`src/rtl/entropy_collector_if.sv`:
```
// Bundle of the health-test-side inputs and conditioner-side FIFO outputs of
// the entropy collector; the collector uses the slave view.
interface entropy_collector_if #(
    parameter int WORD_W = 64,
    parameter int DEPTH  = 4
);
    logic                       adc_in;
    logic                       oht_valid;
    logic                       perm_fail;
    logic                       debug_mode;
    logic                       full;
    logic [WORD_W-1:0]          dout;
    logic                       dout_valid;
    logic                       dout_ready;
    logic [$clog2(DEPTH+1)-1:0] fill_level;
    logic                       err_sticky;
    logic [15:0]                vn_discard_cnt;

    modport master (
        output adc_in, oht_valid, perm_fail, debug_mode, dout_ready,
        input  full, dout, dout_valid, fill_level, err_sticky, vn_discard_cnt
    );

    modport slave (
        input  adc_in, oht_valid, perm_fail, debug_mode, dout_ready,
        output full, dout, dout_valid, fill_level, err_sticky, vn_discard_cnt
    );
endinterface

```
`src/rtl/entropy_collector.sv`:
```
// Gated von Neumann debiaser (bypassable), MSB-first word packer and small
// word FIFO whose full flag back-pressures the upstream health test.
module entropy_collector #(
    parameter int WORD_W = 64,
    parameter int DEPTH  = 4
) (
    input  logic                clk,
    input  logic                rst,
    entropy_collector_if.slave  bus
);
    localparam int PTR_W = $clog2(DEPTH);
    localparam int CNT_W = $clog2(DEPTH + 1);
    localparam int BC_W  = $clog2(WORD_W);
    localparam logic [CNT_W-1:0] DEPTH_C    = CNT_W'(DEPTH);
    localparam logic [BC_W-1:0]  LAST_BIT_C = BC_W'(WORD_W - 1);

    function automatic logic [15:0] sat_inc16(input logic [15:0] v);
        return (v == 16'hFFFF) ? v : v + 16'd1;
    endfunction

    logic [WORD_W-1:0] mem_q [DEPTH];
    logic [WORD_W-1:0] mem_d [DEPTH];
    logic [PTR_W-1:0]  wr_ptr_q, wr_ptr_d, rd_ptr_q, rd_ptr_d;
    logic [CNT_W-1:0]  count_q, count_d;
    logic [WORD_W-1:0] word_q, word_d;
    logic [BC_W-1:0]   bit_cnt_q, bit_cnt_d;
    logic              pair_phase_q, pair_phase_d;
    logic              pair_bit_q, pair_bit_d;
    logic              err_sticky_q, err_sticky_d;
    logic [15:0]       discard_q, discard_d;

    logic              full;
    logic              dout_valid;
    logic              accept;
    logic              emit;
    logic              emit_bit;
    logic              push;
    logic              pop;

    assign full       = (count_q == DEPTH_C);
    assign dout_valid = (count_q != '0);

    always_comb begin
        mem_d        = mem_q;
        wr_ptr_d     = wr_ptr_q;
        rd_ptr_d     = rd_ptr_q;
        count_d      = count_q;
        word_d       = word_q;
        bit_cnt_d    = bit_cnt_q;
        pair_phase_d = pair_phase_q;
        pair_bit_d   = pair_bit_q;
        err_sticky_d = err_sticky_q;
        discard_d    = discard_q;
        emit         = 1'b0;
        emit_bit     = 1'b0;
        push         = 1'b0;

        accept = bus.oht_valid && !bus.perm_fail && !err_sticky_q && !full;
        // A perm_fail cycle never pops: the flush below takes precedence.
        pop    = dout_valid && bus.dout_ready && !bus.perm_fail;

        if (accept) begin
            if (bus.debug_mode) begin
                emit         = 1'b1;
                emit_bit     = bus.adc_in;
                pair_phase_d = 1'b0;
            end else if (!pair_phase_q) begin
                pair_bit_d   = bus.adc_in;
                pair_phase_d = 1'b1;
            end else begin
                pair_phase_d = 1'b0;
                if (pair_bit_q != bus.adc_in) begin
                    emit     = 1'b1;
                    emit_bit = pair_bit_q;
                end else begin
                    discard_d = sat_inc16(discard_q);
                end
            end
        end

        if (emit) begin
            word_d = {word_q[WORD_W-2:0], emit_bit};
            if (bit_cnt_q == LAST_BIT_C) begin
                push      = 1'b1;
                bit_cnt_d = '0;
            end else begin
                bit_cnt_d = bit_cnt_q + 1'b1;
            end
        end

        if (push) begin
            mem_d[wr_ptr_q] = word_d;
            wr_ptr_d        = wr_ptr_q + 1'b1;
        end
        if (pop) begin
            rd_ptr_d = rd_ptr_q + 1'b1;
        end
        case ({push, pop})
            2'b10:   count_d = count_q + 1'b1;
            2'b01:   count_d = count_q - 1'b1;
            default: count_d = count_q;
        endcase

        if (bus.perm_fail) begin
            wr_ptr_d     = '0;
            rd_ptr_d     = '0;
            count_d      = '0;
            bit_cnt_d    = '0;
            word_d       = '0;
            pair_phase_d = 1'b0;
            err_sticky_d = 1'b1;
        end
    end

    always_ff @(posedge clk) begin
        if (rst) begin
            mem_q        <= '{default: '0};
            wr_ptr_q     <= '0;
            rd_ptr_q     <= '0;
            count_q      <= '0;
            word_q       <= '0;
            bit_cnt_q    <= '0;
            pair_phase_q <= 1'b0;
            pair_bit_q   <= 1'b0;
            err_sticky_q <= 1'b0;
            discard_q    <= '0;
        end else begin
            mem_q        <= mem_d;
            wr_ptr_q     <= wr_ptr_d;
            rd_ptr_q     <= rd_ptr_d;
            count_q      <= count_d;
            word_q       <= word_d;
            bit_cnt_q    <= bit_cnt_d;
            pair_phase_q <= pair_phase_d;
            pair_bit_q   <= pair_bit_d;
            err_sticky_q <= err_sticky_d;
            discard_q    <= discard_d;
        end
    end

    assign bus.full           = full;
    assign bus.dout           = mem_q[rd_ptr_q];
    assign bus.dout_valid     = dout_valid;
    assign bus.fill_level     = count_q;
    assign bus.err_sticky     = err_sticky_q;
    assign bus.vn_discard_cnt = discard_q;
endmodule

```
`src/flat_wrapper.sv`:
```
// flat-port wrapper written by rule: the top's interface ports become plain ports
module entropy_collector_flat 
#(
    parameter int WORD_W = 64,
    parameter int DEPTH  = 4
)
  (clk, rst, bus_adc_in, bus_oht_valid, bus_perm_fail, bus_debug_mode, bus_dout_ready, bus_full, bus_dout, bus_dout_valid, bus_fill_level, bus_err_sticky, bus_vn_discard_cnt);
  entropy_collector_if #(.WORD_W(WORD_W), .DEPTH(DEPTH)) bus_i ();
  input  logic clk;
  input  logic rst;
  input wire logic [$bits(bus_i.adc_in)-1:0] bus_adc_in;
  input wire logic [$bits(bus_i.oht_valid)-1:0] bus_oht_valid;
  input wire logic [$bits(bus_i.perm_fail)-1:0] bus_perm_fail;
  input wire logic [$bits(bus_i.debug_mode)-1:0] bus_debug_mode;
  input wire logic [$bits(bus_i.dout_ready)-1:0] bus_dout_ready;
  output wire logic [$bits(bus_i.full)-1:0] bus_full;
  output wire logic [$bits(bus_i.dout)-1:0] bus_dout;
  output wire logic [$bits(bus_i.dout_valid)-1:0] bus_dout_valid;
  output wire logic [$bits(bus_i.fill_level)-1:0] bus_fill_level;
  output wire logic [$bits(bus_i.err_sticky)-1:0] bus_err_sticky;
  output wire logic [$bits(bus_i.vn_discard_cnt)-1:0] bus_vn_discard_cnt;
  assign bus_i.adc_in = bus_adc_in;
  assign bus_i.oht_valid = bus_oht_valid;
  assign bus_i.perm_fail = bus_perm_fail;
  assign bus_i.debug_mode = bus_debug_mode;
  assign bus_i.dout_ready = bus_dout_ready;
  assign bus_full = bus_i.full;
  assign bus_dout = bus_i.dout;
  assign bus_dout_valid = bus_i.dout_valid;
  assign bus_fill_level = bus_i.fill_level;
  assign bus_err_sticky = bus_i.err_sticky;
  assign bus_vn_discard_cnt = bus_i.vn_discard_cnt;
  entropy_collector #(.WORD_W(WORD_W), .DEPTH(DEPTH)) u_core (.clk(clk), .rst(rst), .bus(bus_i));
endmodule
```
`config.mk`:
```
export PLATFORM = ihp-sg13g2
export DESIGN_NAME = entropy_collector_flat
export DESIGN_NICKNAME = d
export VERILOG_FILES = /design/src/rtl/entropy_collector_if.sv /design/src/rtl/entropy_collector.sv /design/src/flat_wrapper.sv
export SDC_FILE = /design/constraint.sdc
export NUM_CORES = 1
export LEC_CHECK = 0
export BUFFER_PORTS_ARGS = -buffer_cell sg13g2_buf_2
export CAP_MARGIN = 20
export CELL_PAD_IN_SITES_DETAIL_PLACEMENT = 1
export CELL_PAD_IN_SITES_GLOBAL_PLACEMENT = 1
export CORE_ASPECT_RATIO = 0.5
export CORE_MARGIN = 25
export CORE_UTILIZATION = 45
export DETAILED_ROUTE_END_ITERATION = 8
export PLACE_DENSITY_LB_ADDON = 0.1
export SLEW_MARGIN = 20
export SYNTH_ARGS = -nofsm -noshare
export SYNTH_HDL_FRONTEND = slang
export SYNTH_SLANG_ARGS = --single-unit
export TNS_END_PERCENT = 30
```
`constraint.sdc`:
```
create_clock -name clk -period 1.5 [get_ports clk]
set_input_delay 0.3 -clock clk [delete_from_list [all_inputs] [get_ports clk]]
set_output_delay 0.3 -clock clk [all_outputs]
set_load 0.01 [all_outputs]
```
==> flow_metrics.tcl, run 1 <==
set metrics [dict create \
    die_w_um 408 \
    placed_cells 2003 \
    vias 11600 \
    design_power_total_mw 21.5 \
    power.leakage_nw 1620 \
    gp_congestion 0.490 \
    worstPathArrival_ns 1.67 \
    synth_seq_area_share_pct 59.9 \
    vdd_ir_drop_max_mv 10.2 \
    ys_types 32 \
    critical_path.max_fanout 8 \
    drive_above_1_share_pct 18.1 \
    grt_overflow_total 0 \
    cts_tree "built" \
    synth_top_flop_cell "dfrbpq_1" \
    seqPwrFrac_pct 59.3 \
    drtIter0Drc 454 \
    worst_hold_slack_ns 0.248 \
    regArea_um2 17200 \
    max_freq_mhz 653 \
    io_pins 93 \
    drc 0 \
    grt_pass1_wl_um 94200 \
    cp-start-kind "flop" \
    place_ws_ns -0.255 \
    wl_per_cell_um 29.6 \
    outcome "finished, violations left" \
    synthCells 1395 \
    start_util_pct 46.4 \
    nWellTaps 0 \
    failed_checks "negative setup slack" \
    port_buffers 92 \
    route.metal3.wl_um 25700 \
    clock_path_buffers 3 \
    slew_viol_final 0 \
    synth_compound_area_share_pct 10.5 \
    layout.nets 2077 \
    fin_cells 2072 \
    critPathKind "reg2reg" \
    grt_antenna_before_repair 0 \
    critPathRequiredTime_ns 1.64 \
    ys_ff_latch 352 \
    post-route-period-util_pct 102 \
    grt_usage_pct 8.52 \
    grt_max_degree 9 \
    firstDrtPassIters 4 \
    synth_xor_area_share_pct 1.26 \
    worstMarginPinSlew_ns 0.450 \
    ys_warn_count 1 \
    final-hold-violation-count 0 \
    clk_latency_ns 0.28 \
    grt_pass1_vias 12800 \
    final.setup_skew_ns 0.00628 \
    cts_root_buffer "buf_16" \
    switchingPower_mw 3.10 \
    utilization_pct 60.0 \
    avgSynthCellArea_um2 20.6 \
    num-fill-cells 3724 \
    die-area_um2 93300 \
    clockPowerShare_pct 38.8 \
    intPower_mw 18.4 \
    multi_input_area_um2 10000 \
    slew_headroom_pct 82.1 \
    metal2_length_um 35400 \
    hold_path.class "in2reg" \
    synthSimpleGateAreaFrac_pct 13.9 \
    core_um2 62100 \
    grt_setup_unrepaired "yes" \
    fp.dieH_um 229 \
    synth_mux_area_share_pct 8.85 \
    worst_slack_ns -0.0311 \
    route.metal4.wl_um 334 \
    min_period_ns 1.53 \
    power.density_nw_per_um2 577 \
    clk_pin_slew_ns 0.02 \
    clock_sinks 352 \
    endpoint_kind "flop" \
    synth_comb_area_leader "simple AND/OR/NAND/NOR gates" \
    viasPerCell 5.59 \
    hpwl_um 46200 \
    htree_levels 3 \
    ant_nets 0 \
    area_growth_pct 29.3 \
    numCtsBuffers 53 \
    drv_fanout 0 \
    p_sw_share_pct 14.4 \
    p_comb_share_pct 2.0 \
    maxCapViolations 0 \
    wl_um 61400 \
    n_antenna_cell 0 \
    netlist_area_um2 28800 \
    finalSetupViolCount 50 \
    row_count 46 \
]
==> cell usage after synthesis, types with 5 or more instances <==
cell | instances | area share, %
nor2b_1 | 76 | 2.4
a21oi_1 | 76 | 2.4
buf_2 | 42 | 1.3
nor2_1 | 99 | 2.5
dfrbpq_1 | 352 | 60
o21ai_1 | 253 | 8.0
nand3_1 | 10 | 0.32
nand4_1 | 12 | 0.45
nor3_1 | 8 | 0.25
buf_1 | 36 | 0.91
nand2b_1 | 5 | 0.16
mux2_1 | 6 | 0.38
xnor2_1 | 8 | 0.40
buf_8 | 15 | 1.2
xor2_1 | 17 | 0.86
inv_1 | 5 | 0.095
and2_1 | 5 | 0.16
nand2_1 | 266 | 6.7
mux4_1 | 64 | 8.5
buf_16 | 12 | 1.9
==> kinds of logic (layout without fill, tap and decap cells) <==
logic type,count (synthesis),after routing
multiplexers,70,70
other,1,352
AO/OA/AOI/OAI,331,331
buffers and inverters,113,439
XOR/XNOR,25,25
AND/OR/NAND/NOR,503,503
flip-flops,352,352
==> per-layer routing <==
| layer | global-route usage, % | up-vias | part of all wire, % |
|---|---|---|---|
| Metal3 | 13.4 | 75 | 42 |
| Metal1 | - | 6147 | - |
| Metal5 | 0 | - | 0 |
| Metal2 | 21.5 | 5369 | 58 |
| Metal4 | 0.0550 | 0 | 0.54 |
==> what timing repair did <==
| action | in CTS | in global routing |
|---|---|---|
| endpoints found under the setup margin | 136 | 333 |
| resized for setup | 31 | 52 |
| pin swaps | 8 | 50 |
| hold buffers | 0 | 0 |
| setup buffers | 2 | 10 |
==> cell usage in the layout (no fill, tap or decap) <==
cell type,count
and2_2,1
nand2_2,4
and2_1,5
nor2_1,99
xor2_1,17
o21ai_1,253
dfrbpq_2,1
nor4_1,1
nand2b_1,5
or2_1,4
a22oi_1,1
nand3b_1,3
or3_1,2
mux4_1,64
nand4_1,12
a21oi_1,62
xnor2_1,8
nor3_1,8
nand2_1,264
mux2_1,6
tiehi,352
buf_8,59
dfrbpq_1,351
buf_16,67
inv_1,5
nor2b_2,1
buf_2,168
buf_4,55
buf_1,85
and3_1,4
nor4_2,5
a21oi_2,15
nor2b_1,75
nand3_1,10
==> flip-flops by register name (all words and copies together), names as in the netlist <==
register                   count
u_core.word_q                 64
u_core.bus.err_sticky          1
u_core.pair_phase_q            1
u_core.bit_cnt_q               6
u_core.bus.vn_discard_cnt     16
u_core.bus.fill_level          3
u_core.rd_ptr_q                2
u_core.mem_q                 256
u_core.pair_bit_q              1
u_core.wr_ptr_q                2
==> worst max-delay path: stages (launching register included) <==
cell and delay, ns:
dfrbpq_1 0.18, and3_1 0.14, nand4_1 0.11, buf_4 0.11
nor4_2 0.13, and2_2 0.15, nand3b_1 0.14, buf_2 0.14
buf_16 0.10, buf_16 0.08, o21ai_1 0.10
==> metrics by stage <==
step | cell area, µm² | setup TNS [ns]
global route | 37200 | -15.52
global placement | 33900 | -34.38
CTS | 36700 | -2.37
finish | 37200 | -0.542
floorplan | 31300 | 0
detailed placement | 33900 | -39.35
==> layout make-up <==
class,count,share of cell area [%]
Inverter,5,0.0731
Sequential cell,352,46.3
Clock buffer,57,6.94
Tie cell,352,6.86
Timing Repair Buffer,377,12.9
Multi-Input combinational cell,929,26.9
==> final timing paths <==
kind                            start                     to  slack [ns]  cells past startpoint
setup / recovery  u_core.bit_cnt_q[4]       u_core.mem_q[62]       -0.03                     10
hold / removal                    rst  u_core.bus.err_sticky        0.25                      2
setup reg to reg  u_core.bit_cnt_q[4]       u_core.mem_q[62]       -0.03                     10
hold reg to reg     u_core.mem_q[212]      u_core.mem_q[212]        0.28                      2
==> power groups by stage <==
stage / combinational [mW] / clock [mW] / sequential [mW]
floorplan: 0.208 / 0 / 12.8
global placement: 0.388 / 0 / 12.8
detailed placement: 0.392 / 0 / 12.8
CTS: 0.395 / 8.44 / 12.7
global route: 0.468 / 8.77 / 12.7
finish: 0.419 / 8.33 / 12.7
(Power assumes the default switching activity.)
==> run 2: changes to the inputs <==
Settings changed: BUFFER_PORTS_ARGS -buffer_cell sg13g2_buf_2 to -buffer_cell sg13g2_buf_4, CORE_UTILIZATION 45 to 31.
==> flow_metrics.tcl, run 2 (synthesis results as in run 1) <==
set metrics [dict create \
    outcome "finished, violations left" \
    failed_checks "negative setup slack" \
    clock_path_buffers 3 \
    switchingPower_mw 3.18 \
    hold_path.class "in2reg" \
    nWellTaps 0 \
    slew_headroom_pct 89.3 \
    place_ws_ns -0.323 \
    die-area_um2 128000 \
    grt_setup_unrepaired "yes" \
    critPathKind "reg2reg" \
    fp.dieH_um 266 \
    vias 11400 \
    critical_path.max_fanout 7 \
    final_cell_mix "tiehi (352), dfrbpq_1 (347), o21ai_1 (253)" \
    numCtsBuffers 53 \
    min_period_ns 1.53 \
    gp_congestion 0.491 \
    top_register "u_core.mem_q" \
    worstRegToRegCells 9 \
    grt_pass1_vias 12700 \
    cts_root_buffer "buf_16" \
    grt_max_degree 9 \
    wl_per_cell_um 29.6 \
    slew_viol_final 0 \
    clockPowerShare_pct 38.9 \
    cts_tree "built" \
    metal2_length_um 33900 \
    fin_cells 2095 \
    min_from "rst" \
    p_comb_share_pct 2.2 \
    hold_depth 2 \
    seqPwrFrac_pct 58.9 \
    drv_fanout 0 \
    intPower_mw 18.4 \
    highest_layer "Metal4" \
    n_antenna_cell 0 \
    drive_above_1_share_pct 20.5 \
    power.density_nw_per_um2 560 \
    place_area_um2 34700 \
    ff2ff_setup_slack_ns -0.03 \
    worst_hold_slack_ns 0.171 \
    vdd_ir_drop_max_mv 7.62 \
    post-route-period-util_pct 102 \
    worstPathArrival_ns 1.67 \
    grt_usage_pct 6.27 \
    final-hold-violation-count 0 \
    cp-startpoint "u_core.pair_bit_q" \
    hpwl_um 47600 \
    utilization_pct 42.3 \
    clk_latency_ns 0.29 \
    finalSetupViolCount 21 \
    clk_pin_slew_ns 0.02 \
    cp-start-kind "flop" \
    start_util_pct 31.6 \
    core_um2 91100 \
    ant_nets 0 \
    finalSetupTns_ns -0.181 \
    fin_area_um2 38600 \
    row_count 56 \
    area_growth_pct 33.9 \
    io_pins 93 \
    route.metal3.wl_um 27800 \
    drc 0 \
    max_freq_mhz 653 \
    grt_overflow_total 0 \
    final_common_cell "tiehi" \
    port_buffers 92 \
    endpoint_kind "flop" \
    route.metal4.wl_um 338 \
    grt_antenna_before_repair 0 \
    htree_levels 3 \
    firstDrtPassIters 4 \
    grt_pass1_wl_um 93700 \
    largest_reg_flops 256 \
    design_power_total_mw 21.6 \
    power.leakage_nw 3390 \
    clock_sinks 352 \
    die_w_um 481 \
    worstMarginPinSlew_ns 0.267 \
    viasPerCell 5.43 \
    layout.nets 2100 \
    maxCapViolations 0 \
    worst_slack_ns -0.0312 \
    r2r-start "u_core.pair_bit_q" \
    final.setup_skew_ns 0.00913 \
    drtIter0Drc 459 \
    wl_um 62000 \
    placed_cells 2019 \
    critPathRequiredTime_ns 1.64 \
    p_sw_share_pct 14.7 \
]
==> run 2: cell count changes in the layout (fill, tap and decap cells not counted), moves of 4 or more <==
cell      previous run  this run
buf_2              168        84
buf_16              67        79
nand2_1            264       245
nand2_2              4        23
buf_4               55       142
buf_8               59        67
dfrbpq_1           351       347
dfrbpq_2             1         5
==> run 2: worst max-delay path, stage by stage (launching register included) <==
cell and delay [ns]:
dfrbpq_2 0.18, xor2_1 0.14, a21oi_2 0.13, buf_2 0.12
nor4_2 0.16, nand2_1 0.11, or3_2 0.24, buf_4 0.12
buf_8 0.09, o21ai_1 0.11
==> run 2: cell type report <==
type	count	area, µm²
clock buffers	57	2590
tie cells	352	2550
inverters	5	27.2
repair buffers	400	6020
multi-input cells	929	10100
fillers	5968	52600
flip-flops and latches	352	17300
==> run 2: power by group through the flow <==
| stage | clock [mW] | combinational, mW | sequential, mW |
|---|---|---|---|
| 2_1_floorplan | 0 | 0.208 | 12.8 |
| 3_3_place_gp | 0 | 0.395 | 12.8 |
| 3_5_place_dp | 0 | 0.398 | 12.8 |
| 4_1_cts | 8.56 | 0.404 | 12.7 |
| 5_1_grt | 8.91 | 0.533 | 12.7 |
| 6_report | 8.40 | 0.476 | 12.7 |
==> run 2: routing by layer <==
layer / global-route usage [%] / vias up
Metal4: 0.0432 / 0
Metal5: 0 / -
Metal1: - / 6198
Metal3: 10.6 / 48
Metal2: 14.9 / 5136
==> run 2: path summary, 6_finish.rpt <==
path	to
max	u_core.mem_q[169]
min	u_core.bus.err_sticky
max reg2reg	u_core.mem_q[169]
min reg2reg	u_core.mem_q[218]
==> run 2: timing repair <==
item | in CTS | in global routing
endpoints found under the setup margin | 305 | 291
pin swaps | 9 | 22
setup buffers | 6 | 16
hold buffers | 0 | 0
gates resized for setup | 36 | 120
